This design was run with a modified .lib file in place of the original IHP SG13G2 PDK's. Gate delays, capacitances and power were changed (see the excerpt below), so these are not the results of the original IHP SG13G2. The PDK's .lef, .gds and wire RC files are unchanged.

## config.mk

```make
export PLATFORM = ihp-sg13g2
export DESIGN_NAME = spi_master_ctrl
export DESIGN_NICKNAME = d
export VERILOG_FILES = /design/src/rtl/spi_master_ctrl.sv
export SDC_FILE = /design/constraint.sdc
export NUM_CORES = 1
export LEC_CHECK = 0
export ABC_AREA = 1
export BUFFER_PORTS_ARGS = -buffer_cell sg13g2_buf_2
export CAP_MARGIN = 20
export CORE_MARGIN = 17
export CORE_UTILIZATION = 45
export CTS_CLUSTER_SIZE = 5
export DETAILED_ROUTE_END_ITERATION = 16
export LIB_FILES = /design/modified/sg13g2_stdcell_typ_1p20V_25C.lib
export PLACE_DENSITY = 0.67
export SYNTH_ARGS = -nofsm -noshare
export SYNTH_HDL_FRONTEND = slang
export SYNTH_SLANG_ARGS = --single-unit
```

## constraint.sdc

```tcl
create_clock -name clk -period 3.6 [get_ports clk]
set_clock_uncertainty 0.2 [all_clocks]
set_input_delay 0.18 -clock clk [delete_from_list [all_inputs] [get_ports clk]]
set_output_delay 0.18 -clock clk [all_outputs]
set_load 0.01 [all_outputs]
```

## src/rtl/spi_master_ctrl.sv

```systemverilog
`default_nettype none
// ============================================================================
// Module   : spi_master_ctrl
// Purpose  : SPI master with programmable SCLK divider, CPOL/CPHA modes,
//            selectable bit order and one-hot active-low chip selects.
// Revision : 1.0  initial release
// ============================================================================
module spi_master_ctrl #(
   parameter  int DATA_W = 8,
   parameter  int NUM_CS = 4,
   parameter  int DIV_W  = 8,
   localparam int CS_W   = (NUM_CS > 1) ? $clog2(NUM_CS) : 1
) (
   input  logic              clk,
   input  logic              reset_n,
   input  logic              start,
   input  logic [DATA_W-1:0] tx_data,
   input  logic [CS_W-1:0]   cs_idx,
   input  logic              cpol,
   input  logic              cpha,
   input  logic              lsb_first,
   input  logic [DIV_W-1:0]  clk_div,
   output logic              busy,
   output logic              done,
   output logic [DATA_W-1:0] rx_data,
   output logic              sclk,
   output logic              mosi,
   input  logic              miso,
   output logic [NUM_CS-1:0] cs_n
);

   localparam int EDGE_W = $clog2(2 * DATA_W);
   localparam logic [EDGE_W-1:0] LAST_EDGE = EDGE_W'(2 * DATA_W - 1);

   typedef enum logic [1:0] {
      ST_IDLE  = 2'd0,
      ST_SETUP = 2'd1,
      ST_XFER  = 2'd2,
      ST_HOLD  = 2'd3
   } state_t;

   state_t            state_q, state_d;
   logic [DIV_W-1:0]  cnt_q, cnt_d;
   logic [DIV_W-1:0]  div_q, div_d;
   logic [EDGE_W-1:0] edge_q, edge_d;
   logic              cpha_q, cpha_d;
   logic              lsb_q, lsb_d;
   logic              sclk_q, sclk_d;
   logic              mosi_q, mosi_d;
   logic              done_q, done_d;
   logic [DATA_W-1:0] tx_q, tx_d;
   logic [DATA_W-1:0] rx_sh_q, rx_sh_d;
   logic [DATA_W-1:0] rx_q, rx_d;
   logic [NUM_CS-1:0] cs_n_q, cs_n_d;

   logic [NUM_CS-1:0] w_cs_dec;
   logic              w_cnt_zero;
   logic              w_bit;
   logic [DATA_W-1:0] w_tx_next;
   logic [DATA_W-1:0] w_rx_next;

   // Out-of-range indices match no line, leaving every select deasserted.
   always_comb begin
      w_cs_dec = '1;
      for (int i = 0; i < NUM_CS; i++) begin
         if (cs_idx == CS_W'(i)) w_cs_dec[i] = 1'b0;
      end
   end

   assign w_cnt_zero = (cnt_q == '0);
   assign w_bit      = lsb_q ? tx_q[0] : tx_q[DATA_W-1];
   assign w_tx_next  = lsb_q ? (tx_q >> 1) : (tx_q << 1);
   assign w_rx_next  = lsb_q ? {miso, rx_sh_q[DATA_W-1:1]}
                             : {rx_sh_q[DATA_W-2:0], miso};

   always_comb begin
      state_d = state_q;
      cnt_d   = cnt_q;
      div_d   = div_q;
      edge_d  = edge_q;
      cpha_d  = cpha_q;
      lsb_d   = lsb_q;
      sclk_d  = sclk_q;
      mosi_d  = mosi_q;
      done_d  = 1'b0;
      tx_d    = tx_q;
      rx_sh_d = rx_sh_q;
      rx_d    = rx_q;
      cs_n_d  = cs_n_q;

      case (state_q)
         ST_IDLE: begin
            sclk_d = cpol;
            if (start) begin
               state_d = ST_SETUP;
               cnt_d   = clk_div;
               div_d   = clk_div;
               cpha_d  = cpha;
               lsb_d   = lsb_first;
               cs_n_d  = w_cs_dec;
               rx_sh_d = '0;
               edge_d  = '0;
               tx_d    = tx_data;
               // Mode with cpha=0 must present the first bit before edge 1.
               if (!cpha) begin
                  mosi_d = lsb_first ? tx_data[0] : tx_data[DATA_W-1];
                  tx_d   = lsb_first ? (tx_data >> 1) : (tx_data << 1);
               end
            end
         end

         ST_SETUP: begin
            if (w_cnt_zero) begin
               state_d = ST_XFER;
               cnt_d   = div_q;
               edge_d  = '0;
               sclk_d  = ~sclk_q;
               if (cpha_q) begin
                  mosi_d = w_bit;
                  tx_d   = w_tx_next;
               end else begin
                  rx_sh_d = w_rx_next;
               end
            end else begin
               cnt_d = cnt_q - 1'b1;
            end
         end

         ST_XFER: begin
            if (w_cnt_zero) begin
               cnt_d = div_q;
               if (edge_q == LAST_EDGE) begin
                  state_d = ST_HOLD;
               end else begin
                  edge_d = edge_q + 1'b1;
                  sclk_d = ~sclk_q;
                  // edge_q odd here means the upcoming edge is a leading one.
                  if (edge_q[0] != cpha_q) begin
                     rx_sh_d = w_rx_next;
                  end else if (cpha_q || (edge_d != LAST_EDGE)) begin
                     mosi_d = w_bit;
                     tx_d   = w_tx_next;
                  end
               end
            end else begin
               cnt_d = cnt_q - 1'b1;
            end
         end

         ST_HOLD: begin
            if (w_cnt_zero) begin
               state_d = ST_IDLE;
               cs_n_d  = '1;
               rx_d    = rx_sh_q;
               done_d  = 1'b1;
            end else begin
               cnt_d = cnt_q - 1'b1;
            end
         end

         default: state_d = ST_IDLE;
      endcase
   end

   always_ff @(posedge clk or negedge reset_n) begin
      if (!reset_n) begin
         state_q <= ST_IDLE;
         cnt_q   <= '0;
         div_q   <= '0;
         edge_q  <= '0;
         cpha_q  <= 1'b0;
         lsb_q   <= 1'b0;
         sclk_q  <= 1'b0;
         mosi_q  <= 1'b0;
         done_q  <= 1'b0;
         tx_q    <= '0;
         rx_sh_q <= '0;
         rx_q    <= '0;
         cs_n_q  <= '1;
      end else begin
         state_q <= state_d;
         cnt_q   <= cnt_d;
         div_q   <= div_d;
         edge_q  <= edge_d;
         cpha_q  <= cpha_d;
         lsb_q   <= lsb_d;
         sclk_q  <= sclk_d;
         mosi_q  <= mosi_d;
         done_q  <= done_d;
         tx_q    <= tx_d;
         rx_sh_q <= rx_sh_d;
         rx_q    <= rx_d;
         cs_n_q  <= cs_n_d;
      end
   end

   assign busy    = (state_q != ST_IDLE);
   assign done    = done_q;
   assign rx_data = rx_q;
   assign sclk    = sclk_q;
   assign mosi    = mosi_q;
   assign cs_n    = cs_n_q;

endmodule
`default_nettype wire

```

## ihp-sg13g2_excerpts/config.mk

```make
# From ihp-sg13g2/config.mk (excerpt)
# The design's config.mk overrides what is set with ?=.
export DONT_USE_CELLS += \
sg13g2_lgcp_1 \
sg13g2_sighold \
sg13g2_slgcp_1 \
sg13g2_dfrbp_2
export IO_PLACER_V ?= Metal2
export IO_PLACER_H ?= Metal3
export MIN_ROUTING_LAYER    ?= Metal2
export MAX_ROUTING_LAYER    ?= Metal5
```

## ihp-sg13g2_excerpts/tech.lef

```lef
# From ihp-sg13g2/lef/sg13g2_tech.lef (excerpt)
LAYER Metal2
  TYPE ROUTING ;
  DIRECTION VERTICAL ;
  PITCH 0.48 ;
  WIDTH 0.20 ;
END Metal2
LAYER Metal3
  TYPE ROUTING ;
  DIRECTION HORIZONTAL ;
  PITCH 0.42 ;
  WIDTH 0.20 ;
END Metal3
LAYER Metal4
  TYPE ROUTING ;
  DIRECTION VERTICAL ;
  PITCH 0.48 ;
  WIDTH 0.20 ;
END Metal4
LAYER Metal5
  TYPE ROUTING ;
  DIRECTION HORIZONTAL ;
  PITCH 0.42 ;
  WIDTH 0.20 ;
END Metal5
# From ihp-sg13g2/lef/sg13g2_stdcell.lef (excerpt)
SITE CoreSite
  CLASS CORE ;
  SIZE 0.48 BY 3.78 ;
END CoreSite
```

## ihp-sg13g2_excerpts/setRC.tcl

```tcl
# From ihp-sg13g2/setRC.tcl (excerpt)
# kohm/um and pF/um, for estimates until the routed wires are extracted.
set_layer_rc -layer Metal2 -resistance 2.53519E-03 -capacitance 1.69121E-04
set_layer_rc -layer Metal3 -resistance 1.54329E-03 -capacitance 1.82832E-04
set_layer_rc -layer Metal4 -resistance 6.31424E-04 -capacitance 1.66454E-04
set_layer_rc -layer Metal5 -resistance 6.84051E-04 -capacitance 8.57431E-05
set_wire_rc -signal -resistance 2.07259E-03 -capacitance 1.73072E-04
set_wire_rc -clock -resistance 2.48603E-03 -capacitance 1.44812E-04
```

## ihp-sg13g2_excerpts/modified/cells.lib

```liberty
/* modified .lib (not the original values) */
/* An excerpt, not the whole library; the values are the modified ones that the flow read. Cells:
   for some kinds of gate, the type with the most instances after synthesis of the first run. It
   also covers part of the worst setup path after synthesis of the first run. Some of that path's
   arcs have their delay table, with only the index points near the path's slews and loads. The
   other tables are samples, cut to their first index points. Everything else is left out. */
/* /design/modified/sg13g2_stdcell_typ_1p20V_25C.lib (modified) */
library (sg13g2_stdcell_typ_1p20V_25C) {
  delay_model : table_lookup;
  capacitive_load_unit (1,pf);
  leakage_power_unit : "1pW";
  time_unit : "1ns";
  voltage_unit : "1V";
  nom_voltage : 1.2;
  power_lut_template (POWER_7x7ds1) {
    variable_1 : input_transition_time;
    variable_2 : total_output_net_capacitance;
  }
  lu_table_template (TIMING_DELAY_7x7ds1) {
    variable_1 : input_net_transition;
    variable_2 : total_output_net_capacitance;
  }
  power_lut_template (passive_POWER_7x1ds1) {
    variable_1 : input_transition_time;
  }
  cell (sg13g2_a21o_1) {
    area : 12.7008;
    cell_leakage_power : 106.058;
    pin (X) {
      direction : "output";
      function : "((A1*A2)+B1)";
      max_capacitance : 0.3;
      timing () {
        related_pin : "A1";
        timing_sense : positive_unate;
        timing_type : combinational;
        cell_rise (TIMING_DELAY_7x7ds1) {
          index_1 ("0.0186, 0.0966, 0.174");
          index_2 ("0.001, 0.0234");
          values ( \
            "0.159114, 0.298376", \
            "0.229787, 0.369294", \
            "0.279872, 0.421592" \
          );
        }
      }
    }
    pin (A1) {
      direction : "input";
      capacitance : 0.00345133;
    }
    pin (A2) {
      direction : "input";
      capacitance : 0.00356532;
    }
    pin (B1) {
      direction : "input";
      capacitance : 0.00334217;
    }
  }
  cell (sg13g2_buf_1) {
    area : 7.2576;
    cell_leakage_power : 68.3965;
    pin (X) {
      direction : "output";
      function : "A";
      max_capacitance : 0.3;
      timing () {
        related_pin : "A";
        timing_sense : positive_unate;
        timing_type : combinational;
        cell_rise (TIMING_DELAY_7x7ds1) {
          index_1 ("0.0186, 0.0966");
          index_2 ("0.001, 0.0234");
          values ( \
            "0.057156, 0.132612", \
            "0.0954204, 0.171612" \
          );
        }
      }
    }
    pin (A) {
      direction : "input";
      capacitance : 0.00251236;
    }
  }
  cell (sg13g2_dfrbpq_1) {
    area : 48.9888;
    cell_leakage_power : 214.417;
    pin (Q) {
      direction : "output";
      function : "IQ";
      max_capacitance : 0.3;
      timing () {
        related_pin : "CLK";
        timing_sense : non_unate;
        timing_type : rising_edge;
        cell_fall (TIMING_DELAY_7x7ds1) {
          index_1 ("0.0186, 0.0966");
          index_2 ("0.001, 0.0234, 0.039");
          values ( \
            "0.251485, 0.340862, 0.397282", \
            "0.312787, 0.40237, 0.459013" \
          );
        }
      }
    }
    pin (CLK) {
      direction : "input";
      capacitance : 0.00360058;
      internal_power () {
        rise_power (passive_POWER_7x1ds1) {
          index_1 ("0.0186, 0.0966");
          values ( \
            "0.00596527, 0.00575667" \
          );
        }
      }
    }
    pin (D) {
      direction : "input";
      capacitance : 0.00184551;
    }
    pin (RESET_B) {
      direction : "input";
      capacitance : 0.00661266;
    }
    ff (IQ,IQN) {
      clear : "RESET_B'";
      clocked_on : "CLK";
      next_state : "D";
    }
  }
  cell (sg13g2_inv_1) {
    area : 5.4432;
    cell_leakage_power : 47.8824;
    pin (Y) {
      direction : "output";
      function : "!(A)";
      max_capacitance : 0.3;
    }
    pin (A) {
      direction : "input";
      capacitance : 0.0031542;
    }
  }
  cell (sg13g2_inv_2) {
    area : 7.2576;
    pin (Y) {
      direction : "output";
      function : "!(A)";
      max_capacitance : 0.6;
      timing () {
        related_pin : "A";
        timing_sense : negative_unate;
        timing_type : combinational;
        cell_rise (TIMING_DELAY_7x7ds1) {
          index_1 ("0.0966, 0.174, 0.3294, 0.6408");
          index_2 ("0.001, 0.0468, 0.078");
          values ( \
            "0.0397229, 0.149525, 0.202602", \
            "0.0487653, 0.188924, 0.248371", \
            "0.0595597, 0.250263, 0.325156", \
            "0.0717006, 0.338728, 0.439971" \
          );
        }
      }
    }
    pin (A) {
      direction : "input";
      capacitance : 0.00624237;
    }
  }
  cell (sg13g2_mux2_1) {
    area : 18.144;
    cell_leakage_power : 174.901;
    pin (X) {
      direction : "output";
      function : "(!S*A0)+(S*A1)";
      max_capacitance : 0.3;
      timing () {
        related_pin : "A0";
        timing_sense : positive_unate;
        timing_type : combinational;
        cell_rise (TIMING_DELAY_7x7ds1) {
          index_1 ("0.0186, 0.0966, 0.174");
          index_2 ("0.001, 0.0234, 0.039");
          values ( \
            "0.145416, 0.275401, 0.357105", \
            "0.210783, 0.34138, 0.423261", \
            "0.255264, 0.387505, 0.46965" \
          );
        }
      }
    }
    pin (A0) {
      direction : "input";
      capacitance : 0.00308641;
    }
    pin (A1) {
      direction : "input";
      capacitance : 0.00320192;
    }
    pin (S) {
      direction : "input";
      capacitance : 0.00560584;
    }
  }
  cell (sg13g2_nand2_1) {
    area : 7.2576;
    cell_leakage_power : 32.4982;
    pin (Y) {
      direction : "output";
      function : "!(A*B)";
      max_capacitance : 0.3;
      internal_power () {
        related_pin : "B";
        rise_power (POWER_7x7ds1) {
          index_1 ("0.0186, 0.0966");
          index_2 ("0.001, 0.0234");
          values ( \
            "0.00178388, 0.0019188", \
            "0.00164437, 0.00179431" \
          );
        }
      }
    }
    pin (A) {
      direction : "input";
      capacitance : 0.00320338;
    }
    pin (B) {
      direction : "input";
      capacitance : 0.00330571;
    }
  }
  cell (sg13g2_nand2_2) {
    area : 10.8864;
    pin (Y) {
      direction : "output";
      function : "!(A*B)";
      max_capacitance : 0.6;
      timing () {
        related_pin : "A";
        timing_sense : negative_unate;
        timing_type : combinational;
        cell_rise (TIMING_DELAY_7x7ds1) {
          index_1 ("0.3294, 0.6408");
          index_2 ("0.001, 0.0468");
          values ( \
            "0.0973688, 0.357479", \
            "0.116271, 0.482965" \
          );
        }
      }
    }
    pin (A) {
      direction : "input";
      capacitance : 0.0062067;
    }
    pin (B) {
      direction : "input";
      capacitance : 0.00634157;
    }
  }
  cell (sg13g2_nor2_1) {
    area : 7.2576;
    cell_leakage_power : 45.6079;
    pin (Y) {
      direction : "output";
      function : "!(A+B)";
      max_capacitance : 0.3;
    }
    pin (A) {
      direction : "input";
      capacitance : 0.00380085;
    }
    pin (B) {
      direction : "input";
      capacitance : 0.00364882;
    }
  }
  cell (sg13g2_nor2_2) {
    area : 10.8864;
    pin (Y) {
      direction : "output";
      function : "!(A+B)";
      max_capacitance : 0.3;
      timing () {
        related_pin : "A";
        timing_sense : negative_unate;
        timing_type : combinational;
        cell_rise (TIMING_DELAY_7x7ds1) {
          index_1 ("0.0966, 0.174");
          index_2 ("0.001, 0.0234");
          values ( \
            "0.121693, 0.265582", \
            "0.144705, 0.311816" \
          );
        }
      }
    }
    pin (A) {
      direction : "input";
      capacitance : 0.00725415;
    }
    pin (B) {
      direction : "input";
      capacitance : 0.0070054;
    }
  }
  cell (sg13g2_o21ai_1) {
    area : 9.072;
    cell_leakage_power : 89.9144;
    pin (Y) {
      direction : "output";
      function : "!((A1+A2)*B1)";
      max_capacitance : 0.3;
      timing () {
        related_pin : "A1";
        timing_sense : negative_unate;
        timing_type : combinational;
        cell_rise (TIMING_DELAY_7x7ds1) {
          index_1 ("0.0186, 0.0966, 0.174");
          index_2 ("0.001, 0.0234, 0.039");
          values ( \
            "0.098257, 0.328732, 0.486546", \
            "0.140162, 0.376367, 0.534598", \
            "0.167409, 0.417135, 0.575945" \
          );
        }
      }
      internal_power () {
        related_pin : "B1";
        rise_power (POWER_7x7ds1) {
          index_1 ("0.0186, 0.0966, 0.174");
          index_2 ("0.001, 0.0234, 0.039");
          values ( \
            "0.0014327, 0.00186716, 0.00186071", \
            "0.00130295, 0.00166749, 0.00170045", \
            "0.00142839, 0.00154511, 0.00166046" \
          );
        }
      }
    }
    pin (A1) {
      direction : "input";
      capacitance : 0.00397843;
    }
    pin (A2) {
      direction : "input";
      capacitance : 0.00394191;
    }
    pin (B1) {
      direction : "input";
      capacitance : 0.00378736;
    }
  }
  cell (sg13g2_xnor2_1) {
    area : 14.5152;
    cell_leakage_power : 89.5928;
    pin (Y) {
      direction : "output";
      function : "!(A^B)";
      max_capacitance : 0.3;
      timing () {
        related_pin : "A";
        timing_sense : non_unate;
        timing_type : combinational;
        cell_rise (TIMING_DELAY_7x7ds1) {
          index_1 ("0.0186, 0.0966, 0.174");
          index_2 ("0.001, 0.0234, 0.039");
          values ( \
            "0.0772425, 0.264709, 0.392413", \
            "0.116352, 0.310388, 0.438608", \
            "0.140647, 0.349841, 0.479169" \
          );
        }
      }
    }
    pin (A) {
      direction : "input";
      capacitance : 0.00725211;
    }
    pin (B) {
      direction : "input";
      capacitance : 0.00656392;
    }
  }
}
```

(results with the modified .lib)
; After elaboration in Yosys (flattened, before gate mapping)
; Cells that the tools add are included.
[word_totals]
reg_bits = 55
input_bits = 25
out_inout_bits = 16
elab_cells = 114
[classes]
add_sub_neg = 2
n_eq_ne = 22
muxes = 58
n_bitwise = 1
n_reduce_logical = 18
[op_table]
columns = cell, count
row1 = $mux W8, 20
row2 = $pmux W8 S3, 3
row3 = $ne A2 B2 Y1 const B, 13
row4 = $mux W4, 6
row5 = $mux W1, 19
row6 = $pmux W4 S3, 1
row7 = $mux W2, 5
row8 = $reduce_and A5 Y1, 2
row9 = $reduce_and A9 Y1, 1
row10 = $eq A2 B2 Y1 const B, 4
row11 = $logic_not A8 Y1, 1
row12 = $pmux W2 S4, 1
row13 = $pmux W4 S2, 1
row14 = $reduce_and A8 Y1, 1
row15 = $sub A8 B1 Y8 const B, 1
row16 = $reduce_and A7 Y1, 1
row17 = $pmux W1 S3, 2
row18 = $reduce_and A2 Y1, 3
row19 = $add A4 B1 Y4 const B, 1
row20 = $eq A2 B1 Y1 const B, 2
row21 = $eq A4 B4 Y1 const B, 1
row22 = $logic_not A2 Y1, 2
row23 = $ne A4 B4 Y1 const B, 1
row24 = $reduce_and A4 Y1, 1
row25 = other kinds (7), 8

; Logic depth before layout (Yosys ltp)
; Gate-level depths: netlist of the first run.
[depth]
ltp_word = 8
ltp_mapped = 13
mapped_depth_nobuf = 13

; Least setup slack after synthesis of the first run
; No wires, ideal clock.
[synth_path]
path_kind = reg2reg
startpoint = reg cnt_q[0]
endpoint = reg rx_sh_q[0]
setup_ns = 0.212
arrival_ns = 2.436
t_required_ns = 3.188
setup_slack_ns = 0.753
path_stages_with_launch = 14
n_path_buf = 0
period_less_slack_ns = 2.847
cell_sequence = dfrbpq_1 > nor2_2 > nand4_1 > inv_2 > nand4_1 > nand2_2 > nand2_2 > inv_2 > nand2_2 > inv_4 > nand2_2 > inv_8 > nand2b_2 > nand2_1
[synth_via]
elab_chain_len = 3
word_cells_on_any_way = 4
classes_between = eq/ne (2) / reduce/logical (2)
[synth_rtl]
columns = item, line_no
row1 = from (decl), 43  ; logic [DIV_W-1:0] cnt_q, cnt_d;
row2 = from (signal assigned), 182  ; cnt_q <= cnt_d;
row3 = $logic_not A8 Y1 (*), 70  ; assign w_cnt_zero = (cnt_q == '0);
row4 = $ne A2 B2 Y1 (no source line), --
row5 = $reduce_and A7 Y1 (no source line) (*), --
row6 = to (signal assigned), 191  ; rx_sh_q <= rx_sh_d;
row7 = to (decl), 52  ; logic [DATA_W-1:0] rx_sh_q, rx_sh_d;
; Mark *: on every way between the ends. The rest lies on a longest branch, timed or not.
; A chain may end at the register's enable or synchronous reset.

; Worst setup path after layout of the first run
[layout_path]
startpoint = reg cnt_q[0]
endpoint = reg rx_sh_q[6]
; The elaborated chain is that of the path after synthesis.

; Use of the excerpt's cells after synthesis of the first run
[synth_cell_usage]
columns = cell_type, count, total_area_um2
row1 = nand2_1, 116, 841.9
row2 = o21ai_1, 81, 734.8
row3 = inv_1, 65, 353.8
row4 = dfrbpq_1, 55, 2694.4
row5 = mux2_1, 9, 163.3
row6 = buf_1, 9, 65.3
row7 = nor2_1, 5, 36.3
row8 = nand2_2, 4, 43.5
row9 = xnor2_1, 3, 43.5
row10 = inv_2, 3, 21.8
row11 = a21o_1, 2, 25.4
row12 = nor2_2, 2, 21.8
row13 = types not in the excerpt (10), 60, 622.3
row14 = all cells, 414, 5668.1

; Slew, load and delay along the worst setup path after synthesis of the first run
; No wires, ideal clock.
[synth_path_start]
path_kind = reg2reg
launch_clock_arrival_ns = 0.0000
[synth_arcs]
columns = cell_type, pins, edges, input_transition_ns, fanout, load_pF, arc_delay_ns, t_out_ns
row1 = dfrbpq_1, CLK->Q, rise->fall, 0.0000, 5, 0.0207, 0.3153, 0.3153
row2 = nor2_2, A->Y, fall->rise, 0.1155, 3, 0.0106, 0.1911, 0.5064
row3 = nand4_1, A->Y, rise->fall, 0.1416, 3, 0.0162, 0.3758, 0.8822
row4 = inv_2, A->Y, fall->rise, 0.3639, 2, 0.0073, 0.0883, 0.9706
row5 = nand4_1, A->Y, rise->fall, 0.0834, 4, 0.0163, 0.3410, 1.3116
row6 = nand2_2, A->Y, fall->rise, 0.3548, 4, 0.0160, 0.1870, 1.4986
row7 = nand2_2, A->Y, rise->fall, 0.1631, 2, 0.0117, 0.1526, 1.6512
row8 = inv_2, A->Y, fall->rise, 0.1162, 1, 0.0063, 0.0556, 1.7069
row9 = nand2_2, A->Y, rise->fall, 0.0445, 5, 0.0262, 0.1557, 1.8626
row10 = inv_4, A->Y, fall->rise, 0.1650, 5, 0.0211, 0.0744, 1.9370
row11 = nand2_2, A->Y, rise->fall, 0.0618, 9, 0.0495, 0.2610, 2.1981
row12 = inv_8, A->Y, fall->rise, 0.2598, 8, 0.0507, 0.0948, 2.2929
row13 = nand2b_2, B->Y, rise->fall, 0.0821, 1, 0.0032, 0.0833, 2.3762
row14 = nand2_1, A->Y, fall->rise, 0.0575, 1, 0.0018, 0.0597, 2.4359
[synth_capture]
arrival_ns = 2.4359
t_required_ns = 3.1884
setup_slack_ns = 0.7525

(results with the modified .lib)
==> results of run 1 <==
==> state kept, by name, indices dropped and copies added, names as in the netlist <==
register and cells:
cpha_q 1, tx_q 8, edge_q 4, div_q 8, cnt_q 8, mosi 1, cs_n 4, sclk 1
rx_data 8, rx_sh_q 8, done 1, lsb_q 1, state_q 2
==> cell usage after synthesis (all sizes together) <==
cell type,count
inv,70
buf,11
o21ai,81
mux2,9
xnor2,3
nand3,22
nand4,7
nor2,7
a21oi,2
nand3b,1
dfrbpq,55
a22oi,1
nand2,120
a21o,2
nand2b,23
==> through the flow <==
stage | hold slack [ns] | setup WS (ns) | cells | power (W)
final | 0.0206 | 0.450 | 489 | 0.00169
after global routing | 0.00330 | 0.250 | 489 | 0.00185
after detailed placement | 0.289 | 0.308 | 472 | 0.00146
after global placement | 0.281 | 0.518 | 472 | 0.00144
after CTS | 0.00694 | 0.265 | 487 | 0.00171
after floorplan | 0.138 | 0.753 | 414 | 0.00124
==> repair_timing <==
item	4_1_cts	5_1_grt
endpoints found under the setup margin	0	2
endpoints found under the hold margin	7	0
hold buffers	5	0
setup buffers	0	2
==> worst min-delay path by stage <==
stage                                 endpoint  cells after the start           startpoint
after floorplan           cnt_q[0]$_DFFE_PN0P_                      0              reset_n
after global placement     cs_n[0]$_DFFE_PN1P_                      2  cs_n[0]$_DFFE_PN1P_
after detailed placement   cs_n[0]$_DFFE_PN1P_                      2  cs_n[0]$_DFFE_PN1P_
after CTS                 div_q[2]$_DFFE_PN0P_                      2           clk_div[2]
after global routing      div_q[2]$_DFFE_PN0P_                      2           clk_div[2]
final                     div_q[2]$_DFFE_PN0P_                      2           clk_div[2]
==> cell families (layout without fill, tap and decap cells) <==
family | after synthesis | after routing | share of synthesized area, %
AND/OR/NAND/NOR | 180 | 180 | 26.3
AO/OA/AOI/OAI | 86 | 86 | 13.9
buffers and inverters | 81 | 156 | 8.61
flip-flops | 55 | 55 | 47.5
multiplexers | 9 | 9 | 2.88
XOR/XNOR | 3 | 3 | 0.768
==> worst register-to-register path: cells and delay by family (launching register included) <==
kind | cells | stage delay [ns]
DFF | 1 | 0.39
and+or+nand+nor | 9 | 1.61
buffers and inverters | 6 | 0.75
==> routing by layer <==
metal / share of wire (%) / routed length (microns) / vias up
Metal1: - / - / 1509
Metal2: 53 / 5280 / 1225
Metal3: 44 / 4450 / 44
Metal4: 2.6 / 262 / 2
Metal5: 0.060 / 6 / -
==> where the power goes <==
group	total, W	switching (W)	internal, W
combinational	0.000758	0.000514	0.000244
sequential	0.000697	0.0000953	0.000602
clock	0.000240	0.000147	0.0000932
==> final cells by class <==
type,instances,area (sq um)
fillers,740,5860
flip-flops and latches,55,2690
multi-input cells,278,2490
repair buffers,76,671
inverters,70,405
clock buffers,10,145
==> flow_summary.json, run 1 <==
{
  "yosys_warnings": 1,
  "mostFrequentLayoutCell": "nand2_1",
  "post_synth_inst_count": 414,
  "path_clk_slew_ns": 0.07,
  "rsz0062_at_grt": "no",
  "placementRows": 29,
  "synthesis.nets": 439,
  "setup-tns-final_ns": 0,
  "buffer_ports.inserted": 40,
  "crit_path_cell_trace": "nor2_2 > nand4_1 > inv_2 > nand4_1 > buf_2 > nand2_2 > nand2_2 > inv_2 > nand2_2 > inv_4 > nand2_2 > buf_1 > inv_8 > nand2b_2 > nand2_1",
  "place.detailed.hpwl_mm": 7.82,
  "use_metal4_pct": 0,
  "worstSetupStartpoint": "cnt_q[0]$_DFFE_PN0P_",
  "grt_start_max_net_pins": 9,
  "worstSetupPathDepth": 15,
  "finalWeightedCongestion": 0.502,
  "synth-seq-area-share_pct": 47.5,
  "power.density_mw_per_mm2": 265,
  "netlist-cell-type-count": 22,
  "drtAntennaViolNets": 0,
  "drc": 0,
  "post_drt_via_cell_ratio": 5.69,
  "die_area_sq_mm": 0.0214,
  "detail_route.wl_per_cell_microns": 20.4,
  "tritoncts_num_sinks": 55,
  "cts_tree": "done",
  "crit_path_frequent_cell": "nand2_2",
  "global_route_wire_length_before_repair_mm": 16.3,
  "synth_area_per_cell_sq_um": 13.7,
  "worst_path_max_delay_cell": "nand4_1",
  "vdd.ir_drop.worst_mv": 6.38,
  "place_area_sq_mm": 0.00616,
  "worst-path-buf-inv": 6,
  "endpoint_kind": "flop",
  "busiest_layer": "Metal2",
  "status": "finished, final reports clean",
  "relative_max_transition_margin_pct": 82.1,
  "timing.final.setup_violations": 0,
  "io_pins": 41,
  "arrival_ns": 3.02,
  "n_antenna_cell": 0,
  "layout.cells.most_common_list": "nand2_1, o21ai_1, inv_1, dfrbpq_1, buf_2",
  "r2r.worst_path.cells": 15,
  "layout-drive-gt1-share_pct": 14.5,
  "routed_vias": 2780,
  "area_growth_syn_to_layout_pct": 12.9,
  "design.core.area_sq_mm": 0.0123,
  "cts_resized": 0,
  "drv_fanout": 0,
  "post-synth-top-area-fraction_pct": 47.5,
  "layout_worst_path_cycle_share_pct": 87.5,
  "drv_cap": 0,
  "finalMaxSlewViolations": 0,
  "finalWorstPathRequiredPeriod_ns": 3.15,
  "setup.worst_path.class": "flop to flop",
  "routed_wirelength_mm": 10.0,
  "timing.reg2reg.setup_slack_ns": 0.45,
  "r2r-end": "rx_sh_q[6]$_DFFE_PN0P_",
  "timing.critical_path.required_ns": 3.47,
  "grt_overflow": 0,
  "netlist_area_sq_mm": 0.00567,
  "hold_viol_final": 0,
  "grt_usage_pct": 6.54,
  "tap_cells": 0,
  "floorplan.initialDensity_pct": 46.2,
  "source_of_the_worst_register_to_register_timing_path": "cnt_q[0]$_DFFE_PN0P_",
  "worst_slew_pin_slew_ns": 0.450,
  "grt_use_metal3_pct": 10.3,
  "critical_path_s_top_delay_family": "simple AND/OR/NAND/NOR gates",
  "drt_first_iter_violations": 175,
  "critical_path.startpoint_type": "flop",
  "drt_pass1_iterations": 4,
  "max_freq_mhz": 317,
  "numCtsBuffers": 9,
  "critPathMaxFanout": 8,
  "ys_seq_elements": 55,
  "post-route-util_pct": 52.2,
  "clk_latency_ns": 0.28,
  "netlist_top_cells_area": "dfrbpq_1, nand2_1, o21ai_1, inv_1, nand3_1",
  "floorplan.die.width_microns": 146,
  "grtUsagemetal2_pct": 16.6,
  "hold_path.class": "input pin to flop",
  "first_global_vias": 2787,
  "cts.root.buffer_cell": "buf_4",
  "ctsLongestPathBuffers": 2,
  "final_net_count": 515,
  "delay_of_the_slowest_cell_on_the_worst_path_ns": 0.47,
  "power.leakage_nw": 274,
  "antenna_found_initial": 0,
  "die_h_microns": 146,
  "synth_top_cell_by_area": "dfrbpq_1",
  "htree_levels": 3,
  "stdcell_area_sq_mm": 0.00640,
  "crit_end": "rx_sh_q[6]$_DFFE_PN0P_"
}
Note: power is estimated with default switching activity, not from simulation.
==> run 2, diff against run 1 <==
ABC_AREA = unset   (was 1)
(results with the modified .lib)
==> run 2 against run 1 <==
  * Synthesized area increased by 1.2%
  * Final area is 0.94% lower
  * Final cell count fell by 16%
  * Worst setup slack got worse by 0.038 ns
  * Routed wire length rose by 3.7%
  * Critical path depth is 10 lower
  * Critical path type unchanged
  * Fmax is 1.2% lower
  * Sequential power up 14%
  * Die area grew 0.96%
  * Worst hold slack improved by 0.0061 ns
  * First-iteration DRC count rose by 5.7%
==> flow_summary.json, run 2 <==
{
  "status": "finished, final reports clean",
  "critical_path.startpoint_type": "flop",
  "design.core.area_sq_mm": 0.0123,
  "yosys_warnings": 1,
  "yosys-top-cells-count": "dfrbpq_1, o21ai_1, mux2_1",
  "netlist_top_cells_area": "dfrbpq_1, mux2_1, o21ai_1, nand2_1, a21oi_1",
  "drv_cap": 0,
  "vdd.ir_drop.worst_mv": 4.89,
  "grt_overflow": 0,
  "netlist-cell-type-count": 32,
  "power.density_mw_per_mm2": 255,
  "layout-drive-gt1-share_pct": 13.7,
  "place.detailed.hpwl_mm": 8.03,
  "cell_count_final_fillers_out": 410,
  "place_worst_setup_slack_ns": 0.433,
  "placed_cells": 398,
  "buffer_ports.inserted": 40,
  "critPathMaxFanout": 8,
  "worst_slew_pin_slew_ns": 0.739,
  "hold_viol_final": 0,
  "routed_vias": 2646,
  "ys_flop_type": "dfrbpq_1",
  "cts_setup_buffers": 0,
  "power_w": 0.00161,
  "layout_worst_path_cycle_share_pct": 88.6,
  "floorplan.die.width_microns": 147,
  "die_h_microns": 147,
  "io_pins": 41,
  "drv_fanout": 0,
  "least_setup_slack_across_all_paths_after_layout_ns": 0.412,
  "antenna_found_initial": 0,
  "post_synth_inst_count": 345,
  "clk_latency_ns": 0.29,
  "grt_start_max_net_pins": 9,
  "synth-seq-area-share_pct": 47.0,
  "drtAntennaViolNets": 0,
  "max_freq_mhz": 314,
  "timing.critical_path.required_ns": 3.49,
  "timing.final.setup_violations": 0,
  "die_area_sq_mm": 0.0216,
  "post_drt_via_cell_ratio": 6.45,
  "synth_top_cell_by_area": "dfrbpq_1",
  "power.leakage_nw": 284,
  "holdWs_ns": 0.0268,
  "cts_tree": "done",
  "global_route_wire_length_before_repair_mm": 17.2,
  "mostFrequentLayoutCell": "dfrbpq_1",
  "drc": 0,
  "tritoncts_num_sinks": 55,
  "hp-start": "clk_div[7]",
  "numCtsBuffers": 9,
  "placementRows": 29,
  "layout.cells.most_common_list": "dfrbpq_1, o21ai_1, mux2_1, buf_2, buf_1",
  "netlist_area_sq_mm": 0.00574,
  "drt_first_iter_violations": 185,
  "synthesis.nets": 370,
  "source_of_the_worst_register_to_register_timing_path": "state_q[0]$_DFFE_PN0P_",
  "worstSetupStartpoint": "state_q[0]$_DFFE_PN0P_",
  "grt_usage_pct": 6.80,
  "synthMostInstantiatedCell": "dfrbpq_1",
  "finalWeightedCongestion": 0.492,
  "tap_cells": 0,
  "setup-tns-final_ns": 0,
  "first_global_vias": 2787,
  "cts.root.buffer_cell": "buf_4",
  "post-synth-top-area-fraction_pct": 47.0,
  "area_growth_syn_to_layout_pct": 10.5,
  "htree_levels": 3,
  "relative_max_transition_margin_pct": 70.5,
  "finalMaxSlewViolations": 0,
  "rsz0062_at_grt": "no",
  "floorplan.initialDensity_pct": 46.6,
  "synth_area_per_cell_sq_um": 16.6,
  "routed_wirelength_mm": 10.4,
  "ctsLongestPathBuffers": 2,
  "finalWorstPathRequiredPeriod_ns": 3.19,
  "final_net_count": 436,
  "arrival_ns": 3.07,
  "drt_pass1_iterations": 4,
  "setup.worst_path.class": "flop to flop",
  "n_antenna_cell": 0,
  "ys_seq_elements": 55,
  "nFillCells": 723,
  "path_clk_slew_ns": 0.07,
  "detail_route.wl_per_cell_microns": 25.3,
  "hold_path.class": "input pin to flop",
  "endpoint_kind": "flop"
}
-- run 2: cell count changes after synthesis, sizes merged, moves of 7 or more --
cell	before	now
a21oi	2	24
nor3	0	7
nand2	120	34
a22oi	1	14
mux2	9	44
buf	11	24
nand3	22	13
o21ai	81	47
inv	70	15
-- run 2: per-stage QoR --
stage	cell area, sq um	util (%)
finish	6340	51.5
CTS	6330	51.4
detailed placement	6160	50.1
global placement	6160	50.1
floorplan	5740	-
global route	6340	51.5
-- run 2: layout make-up --
cell class	count	area [sq um]	area share, %
Multi-Input combinational cell	251	2760	43.5
Sequential cell	55	2690	42.5
Timing Repair Buffer	79	664	10.5
Clock buffer	10	145	2.29
Inverter	15	81.6	1.29
-- run 2: power breakdown --
group / switching (W) / internal, W
Clock: 0.000145 / 0.0000931
Sequential: 0.000163 / 0.000629
Combinational: 0.000347 / 0.000236
Total: 0.000655 / 0.000959
-- run 2: repair_timing --
item | 4_1_cts | 5_1_grt
hold endpoints to repair | 2 | 2
gates resized for setup | 0 | 0
hold buffers | 1 | 1
-- run 2: logic make-up after synthesis --
| group | after synthesis | synth area share (%) |
|---|---|---|
| buffers and inverters | 39 | 5.03 |
| flip-flops | 55 | 47.0 |
| AO/OA/AOI/OAI | 92 | 15.6 |
| multiplexers | 44 | 13.9 |
| XOR/XNOR | 3 | 0.759 |
| AND/OR/NAND/NOR | 112 | 17.8 |
-- run 2: final timing paths --
check	endpoint	slack (ns)	depth (start not counted)
setup / recovery	tx_q[4]$_DFFE_PN0P_	0.41	5
setup reg to reg	tx_q[4]$_DFFE_PN0P_	0.41	5
min in group asynchronous	div_q[2]$_DFFE_PN0P_	0.05	1
hold reg to reg	div_q[7]$_DFFE_PN0P_	0.33	2
hold / removal	div_q[7]$_DFFE_PN0P_	0.03	3
max in group asynchronous	rx_data[5]$_DFFE_PN0P_	2.40	3
-- run 2: metal layers --
layer	wire [microns]	vias to the layer above	GRT usage (%)
Metal5	0	-	0
Metal2	5360	1189	17.2
Metal4	394	0	0
Metal1	-	1394	-
Metal3	4620	63	10.7
-- run 2: critical path: stages (launching register included) --
cell and delay [ns]:
dfrbpq_1 0.42, nor2b_1 0.52, nor2_1 0.37, a21oi_1 0.33
a21o_1 0.67, mux2_1 0.47
==> run 3, diff against run 2 <==
--- a/config.mk
+++ b/config.mk
@@ -6,7 +6,8 @@
 export NUM_CORES = 1
 export LEC_CHECK = 0
+export ABC_AREA = 1
 export BUFFER_PORTS_ARGS = -buffer_cell sg13g2_buf_2
 export CAP_MARGIN = 20
-export CORE_MARGIN = 17
+export CORE_MARGIN = 25
 export CORE_UTILIZATION = 45
 export CTS_CLUSTER_SIZE = 5
==> constraint.sdc (replaced) <==
create_clock -name clk -period 3.6 [get_ports clk]
set_clock_uncertainty 0.2 [all_clocks]
set_input_delay 0.72 -clock clk [delete_from_list [all_inputs] [get_ports clk]]
set_output_delay 0.72 -clock clk [all_outputs]
set_load 0.01 [all_outputs]
(results with the modified .lib)
==> run 3 against run 2 <==
  * Sequential share of layout area rose by 0.24 points
  * Via count rose by 2.5%
  * Clock power barely moved
  * Combinational power rose by 28%
  * Critical endpoint is now cs_n[2]$_DFFE_PN1P_
  * Largest power group is now combinational logic
  * Utilization rose by 0.15 points
  * Worst hold slack improved by 0.28 ns
  * Global-route usage fell by 1.5 points
  * Register-to-register slack improved by 0.11 ns
  * Die area rose by 22%
  * Critical path depth rose by 5
  * Flip-flop and latch count did not move
==> flow_summary.json, run 3 (synthesis results as in run 1) <==
{
  "status": "finished, final reports clean",
  "p_clk_share_pct": 14.2,
  "cts_resized": 0,
  "clk_latency_ns": 0.29,
  "mostFrequentLayoutCell": "nand2_1",
  "antenna_found_initial": 0,
  "numCtsBuffers": 9,
  "path_clk_slew_ns": 0.06,
  "io_pins": 41,
  "htree_levels": 3,
  "n_antenna_cell": 0,
  "power.leakage_nw": 279,
  "grt_usage_pct": 5.25,
  "drv_cap": 0,
  "timing.final.setup_violations": 0,
  "multi_input_area_sq_mm": 0.00249,
  "route.metal4.wl_microns": 199,
  "placementRows": 29,
  "cts.root.buffer_cell": "buf_4",
  "routed_vias": 2713,
  "tritoncts_num_sinks": 55,
  "drtAntennaViolNets": 0,
  "layout.cells.most_common_list": "nand2_1, o21ai_1, inv_1, dfrbpq_1, buf_2",
  "power.density_mw_per_mm2": 267,
  "arrival_ns": 2.92,
  "place.detailed.hpwl_mm": 7.87,
  "cts_hold_buf": 0,
  "die_h_microns": 162,
  "endpoint_kind": "flop",
  "cts_setup_buffers": 0,
  "post-route-util_pct": 51.6,
  "max_freq_mhz": 324,
  "hold_viol_final": 0,
  "worst_slew_pin_slew_ns": 0.443,
  "seq_cell_area_sq_mm": 0.00269,
  "netSwitchingFraction_pct": 44.4,
  "rsz0062_at_grt": "no",
  "grt_start_max_net_pins": 9,
  "power_report.internal_total_w": 0.000936,
  "design.core.area_sq_mm": 0.0122,
  "relative_max_transition_margin_pct": 82.3,
  "seqPwrFrac_pct": 41.5,
  "grt_overflow": 0,
  "final_net_count": 508,
  "setup-tns-final_ns": 0,
  "hold_path.class": "flop to flop",
  "drc": 0,
  "timing.reg2reg.setup_slack_ns": 0.52,
  "global_route_wire_length_before_repair_mm": 16.1,
  "critical_path.startpoint_type": "flop",
  "timing.critical_path.required_ns": 3.43,
  "post_drt_via_cell_ratio": 5.63,
  "floorplan.die.width_microns": 162,
  "logic_gate_share_of_total_power_pct": 44.3,
  "tap_cells": 0,
  "layout_worst_path_cycle_share_pct": 85.6,
  "finalWorstPathRequiredPeriod_ns": 3.08,
  "drv_fanout": 0,
  "wl_metal2_mm": 5.21,
  "ctsLongestPathBuffers": 2,
  "vdd.ir_drop.worst_mv": 3.55,
  "p_switching_w": 0.000749,
  "finalMaxSlewViolations": 0,
  "nFillCells": 726,
  "layout-drive-gt1-share_pct": 14.7,
  "drt_pass1_iterations": 5,
  "floorplan.initialDensity_pct": 46.4,
  "drt_first_iter_violations": 184,
  "cts_tree": "done",
  "first_global_vias": 2765,
  "setup.worst_path.class": "flop to flop",
  "critPathMaxFanout": 8,
  "area_growth_syn_to_layout_pct": 11.2,
  "detail_route.wl_per_cell_microns": 20.3,
  "die_area_sq_mm": 0.0263,
  "routed_wirelength_mm": 9.79,
  "buffer_ports.inserted": 40,
  "finalWeightedCongestion": 0.502,
  "detailroute.wirelength.metal3_mm": 4.37
}
==> run 3: path summary, 6_finish.rpt <==
check,startpoint,endpoint,cells past startpoint
max in group asynchronous,reset_n,mosi$_DFFE_PN0P_,3
min,cs_n[0]$_DFFE_PN1P_,cs_n[0]$_DFFE_PN1P_,2
max,cnt_q[0]$_DFFE_PN0P_,cs_n[2]$_DFFE_PN1P_,10
min in group asynchronous,reset_n,rx_data[1]$_DFFE_PN0P_,1
min reg2reg,cs_n[0]$_DFFE_PN1P_,cs_n[0]$_DFFE_PN1P_,2
max reg2reg,cnt_q[0]$_DFFE_PN0P_,cs_n[2]$_DFFE_PN1P_,10
==> run 3: critical path: stages (launching register included) <==
cell	delay, ns
dfrbpq_1	0.38
nor2_2	0.22
nand4_1	0.44
inv_2	0.10
nand4_1	0.16
buf_1	0.17
inv_1	0.06
nand2_1	0.27
nand2_1	0.41
nand4_1	0.29
o21ai_1	0.12
==> run 3: per-stage QoR <==
step	total power [W]	cell area, sq um	hold slack [ns]	setup slack [ns]	std cells
floorplan	0.00124	5670	0.273	0.753	414
global placement	0.00144	6160	0.283	0.686	472
detailed placement	0.00145	6160	0.282	0.495	472
CTS	0.00170	6310	0.310	0.436	482
global route	0.00185	6310	0.345	0.182	482
finish	0.00168	6310	0.304	0.517	482
==> run 3: layer usage <==
metal | global-route usage, % | share of wire [%] | up-vias
Metal5 | 0 | 0 | -
Metal4 | 0 | 2.0 | 0
Metal3 | 8.31 | 45 | 48
Metal2 | 13.2 | 53 | 1169
Metal1 | - | - | 1496
==> run 3: power groups by stage <==
stage / combinational [W] / sequential [W] / clock [W]
3_5_place_dp: 0.000748 / 0.000706 / 0
4_1_cts: 0.000751 / 0.000701 / 0.000246
3_3_place_gp: 0.000734 / 0.000705 / 0
2_1_floorplan: 0.000558 / 0.000684 / 0
5_1_grt: 0.000860 / 0.000719 / 0.000268
6_report: 0.000747 / 0.000699 / 0.000238
==> run 3: area by class of cell <==
class,instances,area share [%]
clock buffers,10,2.30
inverters,70,6.42
multi-input cells,278,39.4
flip-flops and latches,55,42.7
repair buffers,69,9.12
